===== config.mk =====
export PLATFORM = asap7
export DESIGN_NAME = cc_threshold_comparator
export DESIGN_NICKNAME = d
export VERILOG_FILES = /design/src/rtl/cc_threshold_comparator.sv
export SDC_FILE = /design/constraint.sdc
export NUM_CORES = 1
export LEC_CHECK = 0
export BUFFER_PORTS_ARGS = -buffer_cell BUFx2_ASAP7_75t_R
export CORE_MARGIN = 1
export CORE_UTILIZATION = 40
export CORNER = BC
export DETAILED_ROUTE_END_ITERATION = 12
export SKIP_LAST_GASP = 1
export SLEW_MARGIN = 20
export SYNTH_ARGS = -nofsm -noshare
export SYNTH_HDL_FRONTEND = slang
export SYNTH_SLANG_ARGS = --single-unit

===== constraint.sdc =====
# times in ps, capacitances in fF
create_clock -name CC_THRESHOLDCMP_CLOCK_50 -period 230 [get_ports CC_THRESHOLDCMP_CLOCK_50]
set_clock_uncertainty 15 [all_clocks]
set_input_delay 23 -clock CC_THRESHOLDCMP_CLOCK_50 [delete_from_list [all_inputs] [get_ports CC_THRESHOLDCMP_CLOCK_50]]
set_output_delay 23 -clock CC_THRESHOLDCMP_CLOCK_50 [all_outputs]
set_load 0.5 [all_outputs]

===== src/rtl/cc_threshold_comparator.sv =====
// Multi-channel threshold comparator with hysteresis and persistence filtering.
// Optional macro CC_THRESHOLDCMP_SIGNED_EN selects two's-complement comparisons.
module cc_threshold_comparator #(
  parameter int NUMBER_DATAWIDTH = 8,
  parameter int NUMBER_CHANNELS  = 4,
  parameter int PERSIST_COUNT    = 3
) (
  input  logic                                        CC_THRESHOLDCMP_CLOCK_50,
  input  logic                                        CC_THRESHOLDCMP_RESET_InLow,
  input  logic                                        CC_THRESHOLDCMP_clear_In,
  input  logic                                        CC_THRESHOLDCMP_valid_In,
  input  logic [NUMBER_CHANNELS*NUMBER_DATAWIDTH-1:0] CC_THRESHOLDCMP_data_InBUS,
  input  logic [NUMBER_DATAWIDTH-1:0]                 CC_THRESHOLDCMP_thrHigh_InBUS,
  input  logic [NUMBER_DATAWIDTH-1:0]                 CC_THRESHOLDCMP_thrLow_InBUS,
  output logic [NUMBER_CHANNELS-1:0]                  CC_THRESHOLDCMP_flag_OutBUS,
  output logic [NUMBER_CHANNELS-1:0]                  CC_THRESHOLDCMP_rise_OutBUS,
  output logic [NUMBER_CHANNELS-1:0]                  CC_THRESHOLDCMP_fall_OutBUS,
  output logic                                        CC_THRESHOLDCMP_valid_Out
);

  localparam int W  = NUMBER_DATAWIDTH;
  localparam int CW = $clog2(PERSIST_COUNT + 1);
  localparam logic [CW-1:0] LAST_CNT = CW'(PERSIST_COUNT - 1);
  localparam logic [CW-1:0] CNT_ONE  = CW'(1);

  // Strict greater-than in the selected number representation.
  function automatic logic is_above(input logic [W-1:0] a, input logic [W-1:0] b);
`ifdef CC_THRESHOLDCMP_SIGNED_EN
    return $signed(a) > $signed(b);
`else
    return a > b;
`endif
  endfunction

  // Strict less-than in the selected number representation.
  function automatic logic is_below(input logic [W-1:0] a, input logic [W-1:0] b);
`ifdef CC_THRESHOLDCMP_SIGNED_EN
    return $signed(a) < $signed(b);
`else
    return a < b;
`endif
  endfunction

  logic [W-1:0]               sample_s [NUMBER_CHANNELS];
  logic [NUMBER_CHANNELS-1:0] qual_s;
  logic [NUMBER_CHANNELS-1:0] state_r;
  logic [NUMBER_CHANNELS-1:0] rise_r;
  logic [NUMBER_CHANNELS-1:0] fall_r;
  logic [CW-1:0]              cnt_r [NUMBER_CHANNELS];
  logic                       valid_r;

  for (genvar g = 0; g < NUMBER_CHANNELS; g++) begin : g_slice
    assign sample_s[g] = CC_THRESHOLDCMP_data_InBUS[g*W +: W];
  end

  // Each state only looks at its own exit condition; equality never qualifies.
  always_comb begin
    qual_s = '0;
    for (int i = 0; i < NUMBER_CHANNELS; i++) begin
      if (state_r[i]) begin
        qual_s[i] = CC_THRESHOLDCMP_valid_In && is_below(sample_s[i], CC_THRESHOLDCMP_thrLow_InBUS);
      end else begin
        qual_s[i] = CC_THRESHOLDCMP_valid_In && is_above(sample_s[i], CC_THRESHOLDCMP_thrHigh_InBUS);
      end
    end
  end

  // Per-channel LOW/HIGH state, persistence counters and edge pulses.
  always_ff @(posedge CC_THRESHOLDCMP_CLOCK_50) begin
    if (!CC_THRESHOLDCMP_RESET_InLow) begin
      state_r <= '0;
      rise_r  <= '0;
      fall_r  <= '0;
      valid_r <= 1'b0;
      for (int i = 0; i < NUMBER_CHANNELS; i++) begin
        cnt_r[i] <= '0;
      end
    end else begin
      valid_r <= CC_THRESHOLDCMP_valid_In;
      rise_r  <= '0;
      fall_r  <= '0;
      if (CC_THRESHOLDCMP_clear_In) begin
        // Clear drops everything silently, including any coincident sample.
        state_r <= '0;
        for (int i = 0; i < NUMBER_CHANNELS; i++) begin
          cnt_r[i] <= '0;
        end
      end else if (CC_THRESHOLDCMP_valid_In) begin
        for (int i = 0; i < NUMBER_CHANNELS; i++) begin
          if (qual_s[i]) begin
            if (cnt_r[i] == LAST_CNT) begin
              state_r[i] <= ~state_r[i];
              cnt_r[i]   <= '0;
              if (state_r[i]) begin
                fall_r[i] <= 1'b1;
              end else begin
                rise_r[i] <= 1'b1;
              end
            end else begin
              cnt_r[i] <= cnt_r[i] + CNT_ONE;
            end
          end else begin
            cnt_r[i] <= '0;
          end
        end
      end else begin
        // Gaps hold state and counters so a run can span them.
        state_r <= state_r;
      end
    end
  end

  assign CC_THRESHOLDCMP_flag_OutBUS = state_r;
  assign CC_THRESHOLDCMP_rise_OutBUS = rise_r;
  assign CC_THRESHOLDCMP_fall_OutBUS = fall_r;
  assign CC_THRESHOLDCMP_valid_Out   = valid_r;

endmodule


* Yosys cells after proc, flatten, opt, wreduce, memory -nomap -nowiden *
Memories as Yosys holds them, arrays and structs flattened.
Cells that the tools add are included.

operators by class
  add/subtract/negate cells = 4
  magnitude comparators = 8
  eq/ne operators = 4
  muxes and demuxes = 100
  bitwise gates (word level) = 30
  reductions and logical operators = 17

operators by type and width
  operator             number
  $mux 1               84
  $gt 8x8->1           4
  $lt 8x8->1           4
  $mux 2               16
  $reduce_or 5->1      4
  $or 1x1->1           16
  $not 1->1            14
  $reduce_and 3->1     4
  $add 2x1->2 const B  4
  $eq 2x2->1 const B   4
  $logic_and 1x1->1    8
  $reduce_or 2->1      1

storage, ports and cells
  flip-flop bits (word level) = 13
  bits in writable memories = 8
  word-level logic and storage cells = 177
  memories = 1

memory list
  memory  words  width  rd ports  clocked after memory_dff  wr ports  RTL line  text
  cnt_r   4      2      4         0                         4         49        logic [CW-1:0] cnt_r [NUMBER_CHANNELS];

* Logic depth before layout (Yosys ltp) *
Gate-level depths: netlist (run 1).

  depth in word-level cells = 11
  gate-level depth with buffers = 9
  depth with buffers taken out = 8

* Least setup slack after synthesis (run 1) *
No wires, ideal clock.

  path kind = input to register
  start point = in CC_THRESHOLDCMP_thrHigh_InBUS[2]
  end point = reg fall_r[3] (netlist: CC_THRESHOLDCMP_fall_OutBUS[3])
  library setup time = 15.2 ps
  arrival time = 181.7 ps
  path slack = 18.1 ps
  stages on the path = 8
  buffers on the path = 1
  cell sequence = BUFx3 > XNOR2x2 > OA211x2 > AND4x1 > OR4x1 > AO21x2 > AND4x2 > AND3x2

between the ends
  word-level cells in the longest chain between the ends = 5

RTL lines
  what                              RTL line  text
  start, declared                   13        input logic [NUMBER_DATAWIDTH-1:0] CC_THRESHOLDCMP_thrHigh_InBUS,
  $gt 8x8->1                        31        return a > b;
  $logic_and 1x1->1                 63        qual_s[i] = CC_THRESHOLDCMP_valid_In && is_above(sample_s[i], CC_THRESHOLDCMP_thrHigh_InBUS);
  $mux 1                            60        if (state_r[i]) begin
  $not 1->1 (no source line)        n/a
  $reduce_or 5->1 (no source line)  n/a
  end signal, assigned              73        fall_r <= '0;
  end signal, assigned              81        fall_r <= '0;
  end signal, assigned by index     95        fall_r[i] <= 1'b1;
  end, declared                     48        logic [NUMBER_CHANNELS-1:0] fall_r;

Every way passes these cells.
A chain may end at the register's enable or synchronous reset.

* Worst setup path after layout (run 1) *
  start point = in CC_THRESHOLDCMP_thrLow_InBUS[7]
  end point = reg fall_r[3] (netlist: CC_THRESHOLDCMP_fall_OutBUS[3])

between the ends
  word-level cells in the longest chain between the ends = 5

RTL lines
  what                              RTL line  text
  start, declared                   14        input logic [NUMBER_DATAWIDTH-1:0] CC_THRESHOLDCMP_thrLow_InBUS,
  $lt 8x8->1                        40        return a < b;
  $logic_and 1x1->1                 61        qual_s[i] = CC_THRESHOLDCMP_valid_In && is_below(sample_s[i], CC_THRESHOLDCMP_thrLow_InBUS);
  $mux 1                            60
  $not 1->1 (no source line)        n/a
  $reduce_or 5->1 (no source line)  n/a

Every way passes these cells.

==> impl_metrics.json, run 1 <==
{
  "run_status": "complete, no violations",
  "grt_pass1_wl_um": 1244,
  "core_um2": 80.35,
  "synth_area_um2": 33.07,
  "async_flop_share": 0,
  "portBuffers": 64,
  "m2_usage": 0.1661,
  "worst_pin_slew_ps": 45.42,
  "pre_cts_ws_ps": 0.6644,
  "hold_viol": 0,
  "chipWidth_um": 11.09,
  "fin_crit_ps": 188.0,
  "reg2regPathDepth": 5,
  "hold_end": "CC_THRESHOLDCMP_valid_Out",
  "synth.top_cell.area_share": 0.1852,
  "period_share": 0.8174,
  "cts_setup_buffers": 0,
  "drv_cap": 0,
  "via_per_inst": 6.758,
  "ir_drop_v": 0.002945,
  "synth.distinct_cells": 40,
  "wire_per_inst_um": 1.786,
  "yosysMostFrequentCell": "INVx1",
  "drive_above_1_share": 0.5247,
  "fin_tns_setup_ps": 0,
  "worst_ep_required_time_ps": 241,
  "h-tree-depth": 1,
  "slew_headroom": 0.8581,
  "r2r_slack_ps": 60,
  "syn2layout_area_growth_pct": 23.90,
  "yosys.area.top_type": "DFFHQNx1",
  "hold_path.class": "input pin to flip-flop",
  "synth_cells": 283,
  "grt_util_m4": 0.01840,
  "r2r-start": "CC_THRESHOLDCMP_flag_OutBUS[1]",
  "maxSlewViolCount": 0,
  "yosys-top-cells-area": "DFFHQNx1 19%, XNOR2x2 10%, INVx1 6.7%",
  "gp_congestion": 0.5175,
  "arrival_ps": 199,
  "die_h_um": 11.09,
  "rsz0062_at_grt": "false",
  "post-route-worst-setup-slack_ps": 42.01,
  "cts_tree": "done",
  "worstSetupPathType": "input pin to flip-flop",
  "final_cell_area_um2": 40.97,
  "vias": 2906,
  "clk_pin_slew_ps": 25,
  "syn-num-nets": 335,
  "m3_usage": 0.1626,
  "finalWirelength_um": 768,
  "dp_hpwl_um": 669.2,
  "min_from": "CC_THRESHOLDCMP_valid_In",
  "seq_area_frac_synth": 0.1852,
  "grt.total_usage": 0.07668,
  "max_freq_mhz": 5319,
  "nNetsFinal": 417,
  "leakage_nw": 25.94,
  "grt.busiest_layer": "M2",
  "antenna_cells": 0,
  "firstDrtPassIters": 3,
  "worstHoldPathCells": 2,
  "yosysWarningCount": 1,
  "grt_pass1_vias": 2818,
  "synth_common_cells": "51 x INVx1, 21 x DFFHQNx1, 21 x XNOR2x2, 20 x AND2x2",
  "ys_ff_latch": 21,
  "cp_max_fo": 3,
  "start_kind": "input pin",
  "place_area_um2": 40.46,
  "route.detailed.drc": 0,
  "boundaryPins": 65,
  "initial_core_util": 0.4115,
  "cts_buffers": 3,
  "yosys_most_used_dff": "DFFHQNx1",
  "syn_avg_cell_area_um2": 0.1168,
  "worstReg2RegEnd": "cnt_r[1][0]",
  "clk_latency_ps": 35,
  "cts-root-buf": "BUFx2",
  "num_rows": 33,
  "cp-end-kind": "flip-flop",
  "drtIter0Drc": 56,
  "clock-sinks": 21,
  "clockBufferDepth": 2,
  "power_density_mw_per_mm2": 9363,
  "grt_max_degree": 18,
  "setup_viol": 0,
  "die_area_um2": 123.0,
  "grt_remaining_overflow": 0,
  "drt.antenna.violating_nets": 0
}
-- worst max-delay path: stages --
cell and delay [ps]:
BUFx2 16, XNOR2x1 16, OA211x2 28, AND2x2 16
OR3x1 22, AOI21x1 13, AO21x2 16, AND4x2 28
AND3x2 21
-- where the power goes --
group	total, W	internal, W	switching [W]
clock network	0.0000648	0.0000233	0.0000415
logic	0.000179	0.000100	0.0000787
registers	0.000140	0.000139	0.00000132
-- layer usage --
metal / part of all wire / routed length, µm / vias to the layer above
M1: - / - / 1174
M2: 0.39 / 298 / 1544
M3: 0.49 / 378 / 156
M4: 0.078 / 60 / 32
M5: 0.039 / 30 / 0
M6: 0 / 0 / 0
M7: 0 / 0 / -
-- worst max path at each step --
stage	start	endpoint	cells after the start
after floorplan	CC_THRESHOLDCMP_thrHigh_InBUS[2]	CC_THRESHOLDCMP_fall_OutBUS[3]	8
after global placement	CC_THRESHOLDCMP_thrLow_InBUS[7]	CC_THRESHOLDCMP_fall_OutBUS[3]	9
after detailed placement	CC_THRESHOLDCMP_thrLow_InBUS[7]	CC_THRESHOLDCMP_fall_OutBUS[3]	9
after CTS	CC_THRESHOLDCMP_thrLow_InBUS[7]	CC_THRESHOLDCMP_fall_OutBUS[3]	9
after global routing	CC_THRESHOLDCMP_thrLow_InBUS[7]	CC_THRESHOLDCMP_fall_OutBUS[3]	9
final	CC_THRESHOLDCMP_thrLow_InBUS[7]	CC_THRESHOLDCMP_fall_OutBUS[3]	9
-- timing repair --
item / CTS / global route
hold buffers: 3 / 0
endpoints found under the setup margin: 0 / 0
resized for setup: 0 / 0
hold endpoints to repair: 3 / 0
-- per-stage QoR --
step | cells | utilization | power [W] | hold slack [ps]
6_report | 430 | 0.5099 | 0.0003836 | 1.527
5_1_grt | 430 | 0.5099 | 0.0003948 | 0.8788
4_1_cts | 430 | 0.5099 | 0.0003847 | 1.079
3_5_place_dp | 423 | 0.5035 | 0.0003235 | 26.83
3_3_place_gp | 423 | 0.5035 | 0.0003230 | 26.71
2_1_floorplan | 283 | - | 0.0002698 | 10.95
-- placed cells by master, fill, tap and decap left out, types with 2 or more instances in the layout --
cell type	count
OAI22x1	3
AO222x2	2
OR2x2	6
AO32x1	6
OR4x1	3
AO21x1	11
INVx1	51
MAJx2	12
OA222x2	4
AO221x1	3
AOI21x1	7
OAI21x1	3
NOR2x1	6
OA21x2	12
INVx2	2
XNOR2x1	4
DFFHQNx1	21
BUFx2	71
OR3x1	6
NAND2x1	8
AND2x2	20
AND3x1	9
AOI211x1	3
AO22x1	12
XOR2x2	5
XNOR2x2	21
BUFx3	15
OA211x2	14
AND4x1	14
OA221x2	2
-- sequential cells by signal, summed over array words and instances, names as in the netlist --
register	flops
cnt_r	8
CC_THRESHOLDCMP_fall_OutBUS	4
CC_THRESHOLDCMP_flag_OutBUS	4
CC_THRESHOLDCMP_rise_OutBUS	4
CC_THRESHOLDCMP_valid_Out	1
-- cells by family (layout without fill, tap and decap cells) --
logic type      count (synthesis)  in the layout  synth area share
compound gates                 85             85            0.3197
fa+ha+maj                      12             12           0.04762
flops                          21             21            0.1852
xor+xnor                       30             30            0.1473
simple gates                   76             76            0.2116
buf+inv                        59            140           0.08862
-- cell type report --
type	count	area [µm²]
inverters	54	2.420
multi-input cells	203	24.01
well taps	66	1.925
fillers	478	39.38
clock buffers	4	0.2916
flip-flops and latches	21	6.124
repair buffers	82	6.197
(Power assumes the default switching activity.)
==> inputs of run 2 (changes only) <==
==> constraint.sdc (replaced) <==
# times in ps, capacitances in fF
create_clock -name CC_THRESHOLDCMP_CLOCK_50 -period 180 [get_ports CC_THRESHOLDCMP_CLOCK_50]
set_clock_uncertainty 15 [all_clocks]
set_input_delay 18 -clock CC_THRESHOLDCMP_CLOCK_50 [delete_from_list [all_inputs] [get_ports CC_THRESHOLDCMP_CLOCK_50]]
set_output_delay 18 -clock CC_THRESHOLDCMP_CLOCK_50 [all_outputs]
set_load 0.5 [all_outputs]
==> run 2 against run 1 <==
- via count grew 7.2%
- die area did not move
- register-to-register slack worse by 47 ps
- combinational power grew 47%
- wire length rose by 2.7%
- global-route usage is 0.19 points higher
- sequential cell count unchanged
- clock power grew 27%
- clock-buffer cell count is the same
- critical path type unchanged
- critical endpoint unchanged
- highest routed layer unchanged
==> impl_metrics.json, run 2 (synthesized netlist as in run 1, its figures left out) <==
{
  "firstDrtPassIters": 3,
  "worst_ep_required_time_ps": 192,
  "path_delay_family": "simple AND/OR/NAND/NOR gates",
  "boundaryPins": 65,
  "route.detailed.drc": 0,
  "cts_buffers": 3,
  "grt.total_usage": 0.07858,
  "setup_viol": 0,
  "arrival_ps": 189,
  "run_status": "complete, no violations",
  "min_from": "CC_THRESHOLDCMP_RESET_InLow",
  "cp-end-kind": "flip-flop",
  "wire_per_inst_um": 1.634,
  "antenna_cells": 0,
  "ir_drop_v": 0.003448,
  "clk_latency_ps": 34,
  "initial_core_util": 0.4115,
  "nNetsFinal": 470,
  "clockBufferDepth": 2,
  "period_share": 0.9853,
  "drt.antenna.violating_nets": 0,
  "max_freq_mhz": 5639,
  "slew_headroom": 0.8671,
  "via_per_inst": 6.449,
  "grt_max_degree": 18,
  "largest_register_ffs": 8,
  "crit_chain": "BUFx2, XNOR2x1, OA211x2, AND2x2, OR3x1, AOI21x1, AO21x2, AND4x2, AND3x2",
  "hold_slack_ps": 6.967,
  "slowest_delay_ps": 28,
  "core_um2": 80.35,
  "die_h_um": 11.09,
  "clock-sinks": 21,
  "dp_hpwl_um": 691.9,
  "cp_max_fo": 3,
  "vias": 3115,
  "maxSlewViolCount": 0,
  "syn2layout_area_growth_pct": 38.54,
  "cp-startpoint": "CC_THRESHOLDCMP_data_InBUS[31]",
  "hold_viol": 0,
  "mostFrequentLayoutCells": "73 x BUFx2, 63 x BUFx3, 51 x INVx1",
  "r2r-start": "CC_THRESHOLDCMP_flag_OutBUS[1]",
  "fillers": 478,
  "place_area_um2": 44.98,
  "finalWirelength_um": 789,
  "grt_pass1_wl_um": 1287,
  "worst_pin_slew_ps": 42.54,
  "drtIter0Drc": 97,
  "finish.utilization": 0.5701,
  "grt_remaining_overflow": 0,
  "hold_path.class": "input pin to flip-flop",
  "start_kind": "input pin",
  "h-tree-depth": 1,
  "cts_tree": "done",
  "power_density_mw_per_mm2": 11480,
  "drv_cap": 0,
  "clk_pin_slew_ps": 26,
  "fin_tns_setup_ps": 0,
  "rsz0062_at_grt": "false",
  "cpMaxStageDelayCell": "OA211x2",
  "cp.buffers_inverters": 1,
  "die_area_um2": 123.0,
  "fin_crit_ps": 177.3,
  "gp_congestion": 0.5303,
  "drive_above_1_share": 0.5851,
  "portBuffers": 64,
  "grt_pass1_vias": 3029,
  "final_cell_area_um2": 45.81,
  "chipWidth_um": 11.09,
  "cts-root-buf": "BUFx2",
  "worstSetupPathType": "input pin to flip-flop",
  "leakage_nw": 29.91,
  "num_rows": 33,
  "final_common_cell": "BUFx2",
  "max_flop_register": "cnt_r"
}
[run 2: final timing paths]
| path | to | slack (ps) | cells after the start |
|---|---|---|---|
| worst max-delay path | CC_THRESHOLDCMP_fall_OutBUS[3] | 3 | 9 |
| worst min-delay path | CC_THRESHOLDCMP_valid_Out | 7 | 4 |
| worst max register to register | cnt_r[1][1] | 13 | 5 |
| worst min register to register | CC_THRESHOLDCMP_flag_OutBUS[3] | 35 | 2 |
[run 2: layout make-up]
class | count | area, µm² | share of cell area
multi-input cells | 203 | 24.01 | 0.5242
repair buffers | 135 | 10.98 | 0.2397
flip-flops and latches | 21 | 6.124 | 0.1337
inverters | 54 | 2.479 | 0.05411
well taps | 66 | 1.925 | 0.04201
clock buffers | 4 | 0.2916 | 0.006365
[run 2: report_power, final]
part | switching, W | internal (W) | total, W
clock | 0.0000528 | 0.0000298 | 0.0000826
sequential | 0.00000178 | 0.000177 | 0.000179
combinational | 0.000108 | 0.000156 | 0.000264
total | 0.000163 | 0.000363 | 0.000526
[run 2: layer usage]
metal	wire length, µm	track usage
M7	0	0
M4	59	0.02004
M5	29	0.02116
M6	0	0
M3	391	0.1628
M2	308	0.1752
[run 2: metrics by stage]
stage / instances / worst slack, ps / power, W
finish: 483 / 2.655 / 0.0005257
CTS: 483 / 1.151 / 0.0005259
global placement: 472 / -39.51 / 0.0004459
global route: 483 / 0.02746 / 0.0005420
floorplan: 283 / -16.44 / 0.0003496
detailed placement: 472 / -40.51 / 0.0004467
[run 2: timing repair]
| item | 4_1_cts | 5_1_grt |
|---|---|---|
| endpoints found under the setup margin | 0 | 1 |
| setup buffers | 0 | 0 |
| resized for setup | 0 | 2 |
| hold buffers | 7 | 0 |
| endpoints found under the hold margin | 3 | 0 |
[run 2: worst reg2reg max path: cells and delay by family (launching register included)]
family / cells / stage delay, ps
simple gates: 3 / 62
compound gates: 2 / 36
flops: 1 / 49
==> inputs of run 3 (changes only) <==
--- a/config.mk
+++ b/config.mk
@@ -5,11 +5,13 @@
 export SDC_FILE = /design/constraint.sdc
 export NUM_CORES = 1
 export LEC_CHECK = 0
+export ABC_AREA = 1
 export BUFFER_PORTS_ARGS = -buffer_cell BUFx2_ASAP7_75t_R
 export CORE_MARGIN = 1
 export CORE_UTILIZATION = 40
 export CORNER = BC
 export DETAILED_ROUTE_END_ITERATION = 12
+export SKIP_CTS_REPAIR_TIMING = 1
 export SKIP_LAST_GASP = 1
 export SLEW_MARGIN = 20
 export SYNTH_ARGS = -nofsm -noshare
==> constraint.sdc (replaced) <==
# times in ps, capacitances in fF
create_clock -name CC_THRESHOLDCMP_CLOCK_50 -period 210 [get_ports CC_THRESHOLDCMP_CLOCK_50]
set_clock_uncertainty 15 [all_clocks]
set_input_delay 21 -clock CC_THRESHOLDCMP_CLOCK_50 [delete_from_list [all_inputs] [get_ports CC_THRESHOLDCMP_CLOCK_50]]
set_output_delay 21 -clock CC_THRESHOLDCMP_CLOCK_50 [all_outputs]
set_load 0.5 [all_outputs]
==> run 3 against run 2 <==
- hold slack got worse by 0.38 ps
- first-iteration DRC count fell by 43%
- power rose by 9.0%
- die area rose by 44%
- sequential cell count did not move
- cell count rose by 27%
- sequential power fell by 7%
- sequential share of layout area fell by 2.7 points
- synthesized cell count rose by 65%
- critical path depth fell by 2
- worst setup slack improved by 27 ps
- largest cell class unchanged
==> impl_metrics.json, run 3 <==
{
  "cp_max_fo": 5,
  "drtIter0Drc": 55,
  "mostFrequentLayoutCells": "77 x NAND2x1, 72 x NOR2x1, 70 x INVx1",
  "nNetsFinal": 586,
  "drive_above_1_share": 0.3189,
  "clk_pin_slew_ps": 17,
  "via_per_inst": 5.855,
  "rsz0062_at_grt": "false",
  "grt_remaining_overflow": 0,
  "hold_end": "CC_THRESHOLDCMP_valid_Out",
  "ir_drop_v": 0.006654,
  "clockBufferDepth": 2,
  "yosys_most_used_dff": "DFFHQNx1",
  "crit_chain": "INVx2, NAND2x1, NOR2x1, OAI21x1, AOI21x1, AND2x2, AOI21x1",
  "grt_max_degree": 12,
  "clk_latency_ps": 39,
  "min_from": "CC_THRESHOLDCMP_RESET_InLow",
  "synth_common_cells": "77 x NAND2x1, 72 x NOR2x1, 70 x INVx1, 38 x OAI21x1, 33 x AOI21x1",
  "synth_cells": 468,
  "worstHoldPathCells": 4,
  "synth.top_cell.area_share": 0.1315,
  "syn2layout_area_growth_pct": 12.35,
  "dp_hpwl_um": 880.9,
  "crit_top_cell": "AOI21x1",
  "initial_core_util": 0.4100,
  "clock-sinks": 21,
  "die_h_um": 13.32,
  "cp-end-kind": "flip-flop",
  "cts-root-buf": "BUFx4",
  "synth.distinct_cells": 36,
  "die_area_um2": 177.3,
  "firstDrtPassIters": 3,
  "leakage_nw": 37.07,
  "boundaryPins": 65,
  "worst_ep_required_time_ps": 228,
  "h-tree-depth": 1,
  "maxSlewViolCount": 0,
  "seq_area_frac_synth": 0.1196,
  "fillers": 697,
  "hold_viol": 0,
  "yosysMostFrequentCell": "NAND2x1",
  "cts_tree": "done",
  "yosysWarningCount": 1,
  "worstSetupPathType": "flip-flop to flip-flop",
  "yosys.area.top_type": "NAND2x1",
  "power_density_mw_per_mm2": 9955,
  "vias": 3601,
  "worstReg2RegEnd": "cnt_r[0][1]",
  "finalWirelength_um": 969,
  "drv_cap": 0,
  "final_common_cell": "NAND2x1",
  "hold_path.class": "input pin to flip-flop",
  "gp_congestion": 0.5235,
  "num_rows": 41,
  "reg2regPathDepth": 7,
  "largest_register_ffs": 8,
  "ys_ff_latch": 21,
  "worst_pin_slew_ps": 44.88,
  "arrival_ps": 198,
  "portBuffers": 64,
  "r2r-start": "CC_THRESHOLDCMP_flag_OutBUS[0]",
  "slowest_delay_ps": 51,
  "finalNonFillerCells": 615,
  "route.detailed.drc": 0,
  "syn-num-nets": 520,
  "antenna_cells": 0,
  "chipWidth_um": 13.32,
  "synth_area_um2": 51.22,
  "core_um2": 124.9,
  "period_share": 0.8609,
  "grt_pass1_wl_um": 1601,
  "drt.antenna.violating_nets": 0,
  "cts_buffers": 3,
  "fin_crit_ps": 180.8,
  "grt_pass1_vias": 3536,
  "start_kind": "flip-flop",
  "wire_per_inst_um": 1.576,
  "yosys-top-cells-area": "NAND2x1 13%, NOR2x1 12%, DFFHQNx1 12%",
  "run_status": "complete, no violations",
  "max_flop_register": "cnt_r",
  "fin_tns_setup_ps": 0,
  "grt.total_usage": 0.06842,
  "r2r_slack_ps": 29,
  "cpMaxStageDelayCell": "DFFHQNx1",
  "max_freq_mhz": 5531,
  "async_flop_share": 0,
  "dp.cells": 608,
  "setup_viol": 0,
  "syn_avg_cell_area_um2": 0.1094,
  "slew_headroom": 0.8597
}
[run 3: cell types whose count changed after synthesis, sizes merged, moves of 26 or more]
| cell | change |
|---|---|
| AOI21 | +26 |
| NOR2 | +70 |
| OAI21 | +35 |
| NAND2 | +75 |
| INV | +31 |
| XOR2 | +29 |
[run 3: worst max-delay path by stage]
stage                                           from                              to  slack (ps)  cells past startpoint
finish                CC_THRESHOLDCMP_flag_OutBUS[0]                     cnt_r[0][1]          29                      7
detailed placement  CC_THRESHOLDCMP_thrHigh_InBUS[3]  CC_THRESHOLDCMP_flag_OutBUS[0]           3                     12
floorplan           CC_THRESHOLDCMP_thrHigh_InBUS[6]  CC_THRESHOLDCMP_flag_OutBUS[0]          25                     11
global placement    CC_THRESHOLDCMP_thrHigh_InBUS[3]  CC_THRESHOLDCMP_fall_OutBUS[2]           6                     10
global route          CC_THRESHOLDCMP_flag_OutBUS[0]                     cnt_r[0][1]          20                      7
CTS                   CC_THRESHOLDCMP_flag_OutBUS[0]                     cnt_r[0][1]          29                      7
[run 3: report_power, final]
group	switching (W)	internal (W)	leakage (nW)
logic	0.000185	0.000136	33.3
clock network	0.0000454	0.0000405	0.272
registers	0.00000604	0.000160	3.45
[run 3: critical path, delay by kind of cell (launching register included)]
kind            cells  cell delay, ps
flops               1              51
simple gates        3              48
compound gates      3              42
buf+inv             1              15
[run 3: cell type report]
type | count | area [µm²] | area share
Tap cell | 82 | 2.391 | 0.04155
Inverter | 85 | 4.112 | 0.07145
Timing Repair Buffer | 82 | 6.313 | 0.1097
Sequential cell | 21 | 6.124 | 0.1064
Clock buffer | 4 | 0.3791 | 0.006587
Multi-Input combinational cell | 341 | 38.23 | 0.6643
[run 3: per-stage QoR]
step,worst slack [ps],power [W],utilization,hold WS [ps],cell area [µm²]
after floorplan,24.99,0.0004434,-,8.947,51.22
after global placement,5.896,0.0004907,0.4558,23.49,56.95
after detailed placement,3.245,0.0004936,0.4558,24.04,56.95
after CTS,28.84,0.0005759,0.4589,-18.60,57.33
after global routing,20.16,0.0005937,0.4606,6.093,57.55
final,29.21,0.0005729,0.4606,6.586,57.55
[run 3: cell families after synthesis]
logic type | after synthesis | synth area share
xor gates and xnor gates | 47 | 0.1500
adders and majority gates | 9 | 0.02306
DFF | 21 | 0.1196
and+or+nand+nor | 190 | 0.3481
buffers and inverters | 106 | 0.1341
AOI/OAI and AO/OA | 95 | 0.2252
[run 3: per-layer routing]
layer  wire length, µm  up-vias  GRT usage
M4                  69       37    0.01611
M6                   0        0          0
M1                   -     1560          -
M5                  35        0    0.01832
M3                 471      128     0.1387
M7                   0        -          0
M2                 392     1876     0.1592
